**src/rtl/scan_req_router.sv**
```systemverilog
// Routes one scan request at a time to SRAM or register bank; scan_ready at ready+1 (min 2 cycles), strobes while busy are dropped.
// Optional watchdog under SCAN_ROUTER_TIMEOUT_EN aborts hung transactions with scan_err and all-ones data.
module scan_req_router #(
   parameter int ADDR_W      = 16,
   parameter int DATA_W      = 16,
   parameter int SRAM_AW     = 11,
   parameter int CTR_AW      = 4,
   parameter int LANE_W      = 4,
   parameter int TIMEOUT_CYC = 255
) (
   input  logic              clk,
   input  logic              rst,
   input  logic              scan_ren,
   input  logic              scan_wen,
   input  logic [ADDR_W-1:0] scan_addr,
   input  logic [DATA_W-1:0] scan_wdata,
   output logic [DATA_W-1:0] scan_rdata,
   output logic              scan_ready,
   output logic              scan_err,
   output logic              scan_busy,
   output logic              sram_ren,
   output logic              sram_wen,
   output logic [SRAM_AW-1:0] sram_addr,
   output logic [DATA_W-1:0] sram_wdata,
   input  logic [DATA_W-1:0] sram_rdata,
   input  logic              sram_ready,
   output logic              ctr_ren,
   output logic              ctr_wen,
   output logic [CTR_AW-1:0] ctr_addr,
   output logic [DATA_W-1:0] ctr_wdata,
   input  logic [DATA_W-1:0] ctr_rdata,
   input  logic              ctr_ready,
   output logic [LANE_W-1:0] lane_id,
   output logic              id_sel
);

   generate
      if (SRAM_AW > ADDR_W-1 || CTR_AW > ADDR_W-1 || LANE_W > ADDR_W-2 || TIMEOUT_CYC < 2) begin : g_param_err
         $error("scan_req_router: illegal parameter combination");
      end
   endgenerate

   typedef enum logic [1:0] {IDLE, ISSUE, WAIT, RESP} state_t;

   typedef struct packed {
      logic wr;
      logic tgt;
   } op_t;

   state_t state, state_nxt;
   op_t    op;

   logic              accept;
   logic              req_tgt;
   logic              tgt_ready;
   logic [DATA_W-1:0] tgt_rdata;
   logic              timeout_hit;

   logic [DATA_W-1:0]  scan_rdata_n;
   logic               scan_ready_n;
   logic               scan_busy_n;
   logic               sram_ren_n;
   logic               sram_wen_n;
   logic [SRAM_AW-1:0] sram_addr_n;
   logic [DATA_W-1:0]  sram_wdata_n;
   logic               ctr_ren_n;
   logic               ctr_wen_n;
   logic [CTR_AW-1:0]  ctr_addr_n;
   logic [DATA_W-1:0]  ctr_wdata_n;
   logic [LANE_W-1:0]  lane_id_n;
   logic               id_sel_n;

   assign accept    = (state == IDLE) && (scan_ren || scan_wen);
   assign req_tgt   = scan_addr[ADDR_W-1];
   assign tgt_ready = op.tgt ? ctr_ready : sram_ready;
   assign tgt_rdata = op.tgt ? ctr_rdata : sram_rdata;

   // Watchdog counts ISSUE+WAIT cycles; the abort decision is made in the last allowed cycle.
`ifdef SCAN_ROUTER_TIMEOUT_EN
   localparam int CNT_W = $clog2(TIMEOUT_CYC + 1);
   localparam logic [CNT_W-1:0] CNT_LAST = CNT_W'(TIMEOUT_CYC - 1);

   logic [CNT_W-1:0] cnt;

   always_ff @(posedge clk) begin
      if (rst) begin
         cnt <= '0;
      end else if (accept) begin
         cnt <= '0;
      end else if (state == ISSUE || state == WAIT) begin
         cnt <= cnt + CNT_W'(1);
      end
   end

   assign timeout_hit = (state == ISSUE || state == WAIT) && !tgt_ready && (cnt == CNT_LAST);

   always_ff @(posedge clk) begin
      if (rst) begin
         scan_err <= 1'b0;
      end else begin
         scan_err <= timeout_hit;
      end
   end
`else
   assign timeout_hit = 1'b0;
   assign scan_err    = 1'b0;
`endif

   always_ff @(posedge clk) begin
      if (rst) begin
         state <= IDLE;
      end else begin
         state <= state_nxt;
      end
   end

   always_comb begin
      state_nxt = state;
      case (state)
         IDLE:    if (accept) state_nxt = ISSUE;
         ISSUE:   state_nxt = (tgt_ready || timeout_hit) ? RESP : WAIT;
         WAIT:    if (tgt_ready || timeout_hit) state_nxt = RESP;
         RESP:    state_nxt = IDLE;
         default: state_nxt = IDLE;
      endcase
   end

   always_ff @(posedge clk) begin
      if (rst) begin
         op <= '0;
      end else if (accept) begin
         op <= '{wr: scan_wen, tgt: req_tgt};
      end
   end

   // Target-side fields load only on acceptance; the unselected target is zeroed.
   always_comb begin
      scan_ready_n = (state_nxt == RESP);
      scan_busy_n  = (state_nxt != IDLE);
      scan_rdata_n = '0;
      sram_ren_n   = 1'b0;
      sram_wen_n   = 1'b0;
      ctr_ren_n    = 1'b0;
      ctr_wen_n    = 1'b0;
      sram_addr_n  = sram_addr;
      sram_wdata_n = sram_wdata;
      ctr_addr_n   = ctr_addr;
      ctr_wdata_n  = ctr_wdata;
      lane_id_n    = lane_id;
      id_sel_n     = id_sel;

      if (accept) begin
         lane_id_n = scan_addr[LANE_W:1];
         id_sel_n  = scan_addr[0];
         if (req_tgt) begin
            ctr_ren_n    = !scan_wen;
            ctr_wen_n    = scan_wen;
            ctr_addr_n   = scan_addr[CTR_AW-1:0];
            ctr_wdata_n  = scan_wdata;
            sram_addr_n  = '0;
            sram_wdata_n = '0;
         end else begin
            sram_ren_n   = !scan_wen;
            sram_wen_n   = scan_wen;
            sram_addr_n  = scan_addr[ADDR_W-2 -: SRAM_AW];
            sram_wdata_n = scan_wdata;
            ctr_addr_n   = '0;
            ctr_wdata_n  = '0;
         end
      end

      if ((state == ISSUE || state == WAIT) && state_nxt == RESP) begin
         if (timeout_hit) begin
            scan_rdata_n = '1;
         end else if (!op.wr) begin
            scan_rdata_n = tgt_rdata;
         end
      end
   end

   always_ff @(posedge clk) begin
      if (rst) begin
         scan_rdata <= '0;
         scan_ready <= 1'b0;
         scan_busy  <= 1'b0;
         sram_ren   <= 1'b0;
         sram_wen   <= 1'b0;
         sram_addr  <= '0;
         sram_wdata <= '0;
         ctr_ren    <= 1'b0;
         ctr_wen    <= 1'b0;
         ctr_addr   <= '0;
         ctr_wdata  <= '0;
         lane_id    <= '0;
         id_sel     <= 1'b0;
      end else begin
         scan_rdata <= scan_rdata_n;
         scan_ready <= scan_ready_n;
         scan_busy  <= scan_busy_n;
         sram_ren   <= sram_ren_n;
         sram_wen   <= sram_wen_n;
         sram_addr  <= sram_addr_n;
         sram_wdata <= sram_wdata_n;
         ctr_ren    <= ctr_ren_n;
         ctr_wen    <= ctr_wen_n;
         ctr_addr   <= ctr_addr_n;
         ctr_wdata  <= ctr_wdata_n;
         lane_id    <= lane_id_n;
         id_sel     <= id_sel_n;
      end
   end

endmodule
```
**config.mk**
```make
export PLATFORM = ihp-sg13g2
export DESIGN_NAME = scan_req_router
export DESIGN_NICKNAME = d
export VERILOG_FILES = /design/src/rtl/scan_req_router.sv
export SDC_FILE = /design/constraint.sdc
export NUM_CORES = 1
export LEC_CHECK = 0
export BUFFER_PORTS_ARGS = -buffer_cell sg13g2_buf_2
export CAP_MARGIN = 10
export CORE_ASPECT_RATIO = 0.8
export CORE_MARGIN = 24
export CORE_UTILIZATION = 50
export DETAILED_ROUTE_END_ITERATION = 8
export GPL_TIMING_DRIVEN = 0
export PLACE_DENSITY_LB_ADDON = 0.2
export SLEW_MARGIN = 10
export SYNTH_ARGS = -nofsm -noshare
export SYNTH_HDL_FRONTEND = slang
export SYNTH_SLANG_ARGS = --single-unit
```
**constraint.sdc**
```tcl
create_clock -name clk -period 1.2 [get_ports clk]
set_clock_uncertainty 0.05 [all_clocks]
set_input_delay 0.24 -clock clk [delete_from_list [all_inputs] [get_ports clk]]
set_output_delay 0.24 -clock clk [all_outputs]
set_load 0.01 [all_outputs]
```
Word-level counts from Yosys, hierarchy flattened
Cells that the tools add are included.
- register bits after elaboration: 78
- bits in latches: 0
- memory bits (writable): 0
- ROM bits: 0
- bits of input ports: 70
- output and inout port bits: 75
- logic and storage cells: 43
- memories: 0
- add/sub/neg operators: 0
- multiply operators: 0
- div/mod/pow operators: 0
- $lt $le $gt $ge: 0
- equal/unequal tests: 4
- shift operators: 0
- muxes and demuxes: 10
- bitwise logic cells: 3
- reductions and logical operators: 10
- operator list (operator ; number):
    16-bit two-way mux ; 3
    11-bit two-way mux ; 1
    3-bit OR reduction ; 3
    2-bit case mux with 4 select lines ; 1
    2-bit equality test, second input constant ; 3
    2-bit two-way mux ; 2
    4-bit two-way mux ; 1
    1-bit NOT ; 3
    2-bit by 1-bit equality test with 1-bit output, second input constant ; 1
    1-bit logical AND ; 2
    2-bit logical NOT ; 1
    1-bit logical OR ; 2
    1-bit two-way mux ; 2
    2-bit nonzero test ; 1
    1-bit logical NOT ; 1

Logic depth before layout (Yosys ltp)
Gate-level depths: netlist (run 1).
- depth in word-level cells: 8
- depth in mapped cells: 6

Worst setup path before layout (run 1)
OpenSTA, ideal clock, no wires.
- path kind: register -> register
- start point: reg op[0] (netlist bit)
- end point: reg scan_rdata[10]
- setup time: 120 ps
- data arrival time: 732 ps
- path slack: 297 ps
- cell stages (with the launch flop): 7
- buffers on the path: 3
- period minus slack after synthesis: 903 ps
- cells stage by stage: dfrbpq_1 -> buf_8 -> mux2_1 -> nand4_1 -> buf_4 -> buf_16 -> nor2_2
- longest elaborated chain between the ends: 7
- elaborated cells between the ends (all ways): 9
- ends and longest elaborated chain (item ; RTL line ; text):
    start, declared ; 51 ; op_t op;
    start signal, assigned ; 132 ; op <= '{wr: scan_wen, tgt: req_tgt};
    1-bit two-way mux ; 75 ; assign tgt_ready = op.tgt ? ctr_ready : sram_ready;
    2-bit two-way mux or 1-bit two-way mux (tied branches) ; 122, 121 ;
    2-bit case mux with 4 select lines ; 119 ; case (state)
    2-bit equality test ; 172 ; if ((state == ISSUE || state == WAIT) && state_nxt == RESP) begin
    1-bit logical AND ; 172 ;
    1-bit NOT (no source line) ; -- ;
    3-bit OR reduction (no source line) ; -- ;
    end signal, assigned ; 197 ; scan_rdata <= scan_rdata_n;
    end, declared ; 17 ; output logic [DATA_W-1:0] scan_rdata,
Several ways; a longest one is shown, not always the timed one.
A chain may end at the register's enable or synchronous reset.

Worst setup path after layout (run 1)
- start point: reg state[1]
- end point: reg ctr_wdata[10]
- longest elaborated chain between the ends: 2
- ends and longest elaborated chain (item ; RTL line ; text):
    start, declared ; 50 ; state_t state, state_nxt;
    start signal, assigned ; 113 ; state <= state_nxt;
    2-bit logical NOT ; 73 ; assign accept = (state == IDLE) && (scan_ren || scan_wen);
    1-bit logical AND ; 73 ;
    end signal, assigned ; 207 ; ctr_wdata <= ctr_wdata_n;
    end, declared ; 30 ; output logic [DATA_W-1:0] ctr_wdata,
Every way passes these cells.

==> impl_metrics.ini, run 1 <==
[outcome]
status = finished, violations left
violations = fanout limit

[floorplanning]
die_area_um2 = 26200
initial_core_util_pct = 51.8
ioPinCount = 145
fp.dieH_um = 150
die_x_um = 175
core-area_um2 = 12500
n_tap_cell = 0
placementRows = 26

[clocking]
cts_hold_buf = 0
clkSinkCount = 78
cts_buffers = 17
post-cts-setup-buffers = 0
clk_latency_ps = 330
clock-root-buffer = buf_4
clk_pin_slew_ps = 30
htreeDepth = 4
cts_tree = done
cts_buffer_depth = 2

[placement]
routabilityCongestion = 0.547
dp_hpwl_mm = 14.2
port_buffers = 142
dpl.cell_count = 610

[yosys]
ys_types = 25
synth_area_um2 = 6480
netlist_top_cells_count = dfrbpq_1, a21oi_1, o21ai_1
ys_ff_latch = 78
ys_seq_area_share_pct = 59.0
synth_ff_type = dfrbpq_1
syn_area_per_cell_um2 = 18.3
synth.top_cell.area_share_pct = 59.0
synth_cells = 353
yosysMostFrequentCell = dfrbpq_1
synth_top_cells_by_area = dfrbpq_1, a21oi_1, o21ai_1
synth_top_cell_by_area = dfrbpq_1
synth_warnings = 1

[cells_and_area]
syn_to_final_growth_pct = 39.8
diodes = 0
nNetsFinal = 699
drive_above_1_share_pct = 32.8
final_cells = 629

[sta]
slew_viol_final = 0
fmax_mhz = 865
holdWs_ps = 31.5
hold_violations = 0
drv_fanout = 1
fin_crit_sh_pct = 96.3
max-slew-margin-rel_pct = 91.6
max_slew.worst_pin.slew_ps = 211
setup_viol_count_final = 0
period_minus_slack_ps = 1160
rsz0062_at_grt = false

[routing]
drc = 0
dr.pass1.iters = 4
finalWirelength_mm = 17.4
via_per_inst = 5.62
postRouteAntennaNets = 0
initialDrtViolationCount = 181
num_vias = 3535
wl_per_cell_um = 27.6

[power]
p_per_area_nw_per_um2 = 869
power_mw = 7.86
ir_worst_vdd_v = 0.0195
power_leakage_nw = 268

[grt]
antenna_found_initial = 0
grt_start_max_net_pins = 17
grt_overflow = 0
grt_pass1_vias = 3582
grt_pass1_wl_mm = 26.0
grt_usage_pct = 8.98

[worst_setup_path]
timing.rr.start = state[1]
r2r_setup_slack_ps = 40
cp-end-kind = flop
startpoint = state[1]
crit_required_ps = 1330
critPathKind = reg -> reg
setup.worst_path.start_class = flop
crit_fanout = 8
crit_arrival_ps = 1280

[hold_path]
worstHoldStart = scan_wen
hp-class = in -> reg

[run]
max_cap_viol_count = 0
[worst max-delay path, cell delays in order (launching register included)]
cell and delay (ps):
dfrbpq_2 190, nor2_1 50, buf_2 140, buf_2 110
buf_2 130, nand3_1 130, a221oi_1 190
[path summary, 6_finish.rpt]
kind | to | cells after the start
worst max-delay path | ctr_wdata[10] | 6
worst min-delay path | ctr_ren | 2
worst max register to register | ctr_wdata[10] | 6
worst min register to register | sram_addr[3] | 2
[logic make-up after synthesis]
kind of cell    share of synthesized area, %
compound gates                          18.5
xor+xnor                               0.224
buf+inv                                 7.06
flops                                   59.0
mux                                    0.280
other cells                            0.224
simple gates                            14.7
[area by class of cell]
| cell class | instances | area [um^2] |
|---|---|---|
| fill | 603 | 3450 |
| sequential | 78 | 3820 |
| multi-input combinational | 224 | 2180 |
| inverter | 5 | 27.2 |
| clock buffer | 17 | 392 |
| timing repair buffer | 180 | 1610 |
| clock inverter | 2 | 10.9 |
| buffer | 44 | 430 |
| tie | 79 | 573 |
[stage by stage]
step	worst slack (ps)	setup TNS [ps]	utilization [%]	instance area, um^2
finish	44.3	0	72.4	9050
global route	1.49	0	72.4	9050
CTS	1.13	0	72.1	9020
detailed placement	-225	-6810	68.8	8600
global placement	64.2	0	66.6	8320
floorplan	297	0	-	7030
[power by group]
group          switching [mW]  internal [mW]  total (mW)
combinational            1.18          0.846        2.03
clock                   0.651           1.01        1.66
sequential              0.113           4.07        4.18
total                    1.94           5.92        7.86
[layer usage]
| metal | wire length, um | share of wire [%] | track usage [%] |
|---|---|---|---|
| Metal5 | 18 | 0.10 | 0 |
| Metal4 | 622 | 3.6 | 0 |
| Metal3 | 7200 | 41 | 13.1 |
| Metal2 | 9520 | 55 | 24.4 |
[flip-flops by register name, indices dropped and copies added, names as in the netlist, 2 cells and up]
signal,count
ctr_wdata,16
scan_rdata,16
sram_wdata,16
sram_addr,11
ctr_addr,4
lane_id,4
op,2
state,2
[what timing repair did]
action / CTS / global route
pin swaps: 2 / 2
cloned: 0 / 0
setup endpoints to repair: 40 / 38
resized for setup: 6 / 9
[cell usage in the layout, fill, tap and decap left out]
| master | count |
|---|---|
| buf_2 | 169 |
| tiehi | 78 |
| dfrbpq_1 | 76 |
| a21oi_1 | 60 |
| o21ai_1 | 53 |
| buf_1 | 47 |
| nand4_1 | 38 |
| buf_8 | 18 |
| nor2b_1 | 16 |
| nand3_1 | 13 |
| nor2_2 | 10 |
| a221oi_1 | 10 |
| nor2_1 | 9 |
| inv_1 | 7 |
| buf_4 | 6 |
| nor4_1 | 4 |
| or2_1 | 2 |
| a21o_1 | 2 |
| nand2_1 | 2 |
| nor3_1 | 2 |
| dfrbpq_2 | 2 |
| xor2_1 | 1 |
| mux2_1 | 1 |
| buf_16 | 1 |
| and2_1 | 1 |
| tielo | 1 |
(Power assumes the default switching activity.)
==> inputs of run 2 (changes only) <==
Settings changed: REMOVE_ABC_BUFFERS set to 1.
==> impl_metrics.ini, run 2 (synthesis gave the netlist of run 1 again) <==
[placement]
port_buffers = 143
routabilityCongestion = 0.554
post_dp_cell_area_um2 = 8330
dp_hpwl_mm = 13.4

[routing]
wl_metal2_mm = 9.01
via_per_inst = 5.73
wl_metal3_mm = 7.25
drc = 0
initialDrtViolationCount = 231
finalWirelength_mm = 16.8
wl_per_cell_um = 27.8
postRouteAntennaNets = 0
dr.pass1.iters = 4
dr_wl_metal4_um = 579
num_vias = 3465

[sta]
tns_ps = 0
slew_viol_final = 0
setup_viol_count_final = 0
holdWs_ps = 33.3
rsz0062_at_grt = true
drv_fanout = 1
fmax_mhz = 883
period_minus_slack_ps = 1130
max_slew.worst_pin.slew_ps = 200
hold_violations = 0
max-slew-margin-rel_pct = 92.0
fin_crit_sh_pct = 94.4

[run]
max_cap_viol_count = 0

[grt]
grt_pass1_wl_mm = 25.3
grt_pass1_vias = 3667
grt_overflow = 0
antenna_found_initial = 0
grt_usage_pct = 8.65
grt_start_max_net_pins = 17

[floorplanning]
core-area_um2 = 12500
n_tap_cell = 0
fp.dieH_um = 150
placementRows = 26
die_x_um = 175
die_area_um2 = 26200
ioPinCount = 145
initial_core_util_pct = 51.8

[clocking]
clk_latency_ps = 330
clock-root-buffer = buf_4
clk_pin_slew_ps = 30
htreeDepth = 4
cts_buffers = 17
cts_buffer_depth = 2
clkSinkCount = 78
cts_tree = done

[cells_and_area]
final_common_cell = buf_2
reg.largest.list = ctr_wdata (16), scan_rdata (16), sram_wdata (16)
layout_common_cells = buf_2, dfrbpq_1, tiehi
drive_above_1_share_pct = 31.2
post-route-util_pct = 70.3
final_area_um2 = 8790
diodes = 0
syn_to_final_growth_pct = 35.8
nNetsFinal = 675

[worst_setup_path]
cp-end-kind = flop
timing.rr.start = state[1]
crit_top_cell = buf_4
critical_path.cell_chain = or2_1, buf_4, buf_4, nor2_2, buf_4, a221oi_1
critPathMaxStageDelay_ps = 210
critPathBufInv = 3
cpMaxStageDelayCell = dfrbpq_1
crit_family = buffers and inverters
worst_r2r_endpoint = ctr_addr[0]
r2r_setup_slack_ps = 70
crit_fanout = 8
rr_worst_depth = 6
setup.worst_path.start_class = flop
crit_required_ps = 1330
crit_arrival_ps = 1270
critPathKind = reg -> reg

[hold_path]
whs_path_depth = 2
hold-path-endpoint = sram_ren
hp-class = in -> reg
worstHoldStart = scan_wen

[power]
power_leakage_nw = 286
ir_worst_vdd_v = 0.0187
p_per_area_nw_per_um2 = 874

[outcome]
status = finished, violations left
violations = fanout limit
[run 2: cell type report]
type | count | area, um^2
clock inverters | 2 | 10.9
flip-flops and latches | 78 | 3820
multi-input cells | 224 | 2190
repair buffers | 200 | 1770
inverters | 5 | 27.2
clock buffers | 17 | 392
fillers | 606 | 3710
tie cells | 79 | 573
[run 2: what timing repair did]
item / CTS / global route
resized for setup: 13 / 12
pin swaps: 0 / 1
hold buffers: 0 / 0
setup buffers: 0 / 0
endpoints found under the setup margin: 30 / 56
[run 2: worst max-delay path by stage]
stage | end | start | cells after the start | slack, ps
6_report | ctr_addr[0] | state[1] | 6 | 70
5_1_grt | ctr_wdata[15] | state[0] | 6 | -20
4_1_cts | ctr_addr[2] | state[0] | 5 | 2
3_5_place_dp | ctr_wdata[1] | scan_wen | 8 | -510
3_3_place_gp | ctr_wdata[1] | scan_wen | 4 | -2170
2_1_floorplan | ctr_addr[0] | scan_wen | 3 | -1050
[run 2: metal layers]
metal / vias to the layer above / part of all wire (%) / GRT usage, %
Metal1: 1766 / - / -
Metal2: 1592 / 53 / 22.7
Metal3: 107 / 43 / 13.2
Metal4: 0 / 3.4 / 0
Metal5: - / 0 / 0
[run 2: per-stage QoR]
stage                     cells  total power, mW  worst slack (ps)
final                       605             7.68              67.1
after global routing        605             8.04             -19.6
after floorplan             386             5.15             -1050
after detailed placement    588             5.92              -514
after global placement      529             5.35             -2170
after CTS                   606             7.64              1.81
[run 2: worst register-to-register path: cells and delay by family (launching register included)]
family,cells,stage delay (ps)
buf+inv,3,370
flops,1,210
simple gates,2,200
compound gates,1,150
[run 2: power by group]
part	total [mW]	switching, mW	internal (mW)
combinational	1.82	1.13	0.692
sequential	4.19	0.129	4.06
clock	1.67	0.666	1.01
==> inputs of run 3 (changes only) <==
Settings changed: CELL_PAD_IN_SITES_DETAIL_PLACEMENT set to 0, CELL_PAD_IN_SITES_GLOBAL_PLACEMENT set to 1, CORE_UTILIZATION 50 to 39.
==> impl_metrics.ini, run 3 (synthesis gave the netlist of run 1 again) <==
[outcome]
status = finished, violations left
violations = fanout limit

[routing]
dr.pass1.iters = 4
postRouteAntennaNets = 0
drc = 0
wl_per_cell_um = 28.2
via_per_inst = 5.32
num_vias = 3239
initialDrtViolationCount = 232
finalWirelength_mm = 17.2

[grt]
antenna_found_initial = 0
grt_start_max_net_pins = 17
grt_usage_pct = 7.28
grt_pass1_vias = 3488
use_metal4_pct = 0
grt_use_metal3_pct = 11.6
metal2_usage_pct = 18.3
grt_pass1_wl_mm = 25.0
grt_overflow = 0
grt-busiest-layer = Metal2

[placement]
port_buffers = 143
dpl.cell_count = 591
routabilityCongestion = 0.533
dp_hpwl_mm = 13.5

[clocking]
cts_buffer_depth = 2
cts_hold_buf = 0
cts_buffers = 17
clock-root-buffer = buf_8
clkSinkCount = 78
clk_latency_ps = 290
clk_pin_slew_ps = 30
htreeDepth = 4
cts_tree = done

[sta]
period_minus_slack_ps = 1110
hold_violations = 0
drv_fanout = 1
holdWs_ps = 69.9
fin_crit_sh_pct = 92.9
rsz0062_at_grt = false
max-slew-margin-rel_pct = 92.1
tns_ps = 0
fmax_mhz = 897
setup_viol_count_final = 0
slew_viol_final = 0
max_slew.worst_pin.slew_ps = 198

[hold_path]
worstHoldStart = scan_wen
hp-class = in -> reg
hold-path-endpoint = sram_ren
whs_path_depth = 2

[floorplanning]
die_area_um2 = 31400
n_tap_cell = 0
placementRows = 29
ioPinCount = 145
initial_core_util_pct = 41.0
fp.dieH_um = 163
die_x_um = 192
core-area_um2 = 15800

[worst_setup_path]
crit_arrival_ps = 1210
startpoint = scan_wen
worst_r2r_endpoint = ctr_addr[1]
critPathMaxStageDelay_ps = 240
rr_worst_depth = 6
cp-end-kind = flop
critPathKind = in -> reg
crit_fanout = 8
crit_family = buffers and inverters
crit_required_ps = 1300
setup.worst_path.start_class = primary input
r2r_setup_slack_ps = 90
cpMaxStageDelayCell = buf_1
critPathBufInv = 4
timing.rr.start = state[1]
critical_path.cell_chain = buf_2, nor2_1, buf_2, buf_1, buf_1, o21ai_1, a221oi_1

[run]
max_cap_viol_count = 0

[cells_and_area]
ff_latch_area_um2 = 3820
nNetsFinal = 679
reg.largest.list = ctr_wdata (16), scan_rdata (16), sram_wdata (16)
layout_common_cells = buf_2, dfrbpq_1, tiehi
drive_above_1_share_pct = 31.7
post-route-util_pct = 58.2
multi_input_area_um2 = 2190
fillers = 878
final_common_cell = buf_2
diodes = 0
syn_to_final_growth_pct = 41.9
final_cells = 609

[power]
p_per_area_nw_per_um2 = 966
power_mw = 8.87
ir_worst_vdd_v = 0.0147
power_leakage_nw = 467
run 3: layer usage:
layer	vias to the layer above	wire, um
Metal2	1435	9550
Metal1	1774	-
Metal3	30	7510
Metal4	0	147
Metal5	-	0
run 3: worst max path at each step:
stage,to,slack (ps),depth (start not counted)
final,ctr_addr[0],90,7
after global routing,ctr_wdata[10],0.8,6
after CTS,scan_rdata[4],6,6
after detailed placement,ctr_addr[0],-490,8
after global placement,ctr_addr[2],-2320,4
after floorplan,ctr_addr[0],-1050,3
run 3: layout make-up:
cell class | count | share of cell area, %
clock inverters | 2 | 0.119
inverters | 5 | 0.296
clock buffers | 17 | 8.16
flip-flops and latches | 78 | 41.6
multi-input cells | 224 | 23.8
repair buffers | 204 | 19.8
tie cells | 79 | 6.24
run 3: stage by stage:
step                      cell area (um^2)  setup WS, ps
after floorplan                       6600         -1050
final                                 9190          85.0
after detailed placement              8350          -491
after global routing                  9190         0.831
after CTS                             9150          6.06
after global placement                7900         -2320
run 3: power by group:
part / total, mW / switching [mW] / internal, mW
clock: 2.85 / 0.856 / 2.00
sequential: 4.19 / 0.119 / 4.07
combinational: 1.84 / 1.13 / 0.705
total: 8.87 / 2.11 / 6.77
run 3: worst reg2reg max path, stage by stage (launching register included):
cell and delay, ps:
dfrbpq_1 200, or2_2 150, buf_2 130, buf_4 130
nor2_2 50, buf_1 110, a221oi_1 160
run 3: timing repair:
item | CTS | global route
setup buffers | 1 | 0
gates resized for setup | 16 | 14
cloned | 0 | 0
endpoints found under the setup margin | 49 | 51
pin swaps | 1 | 1
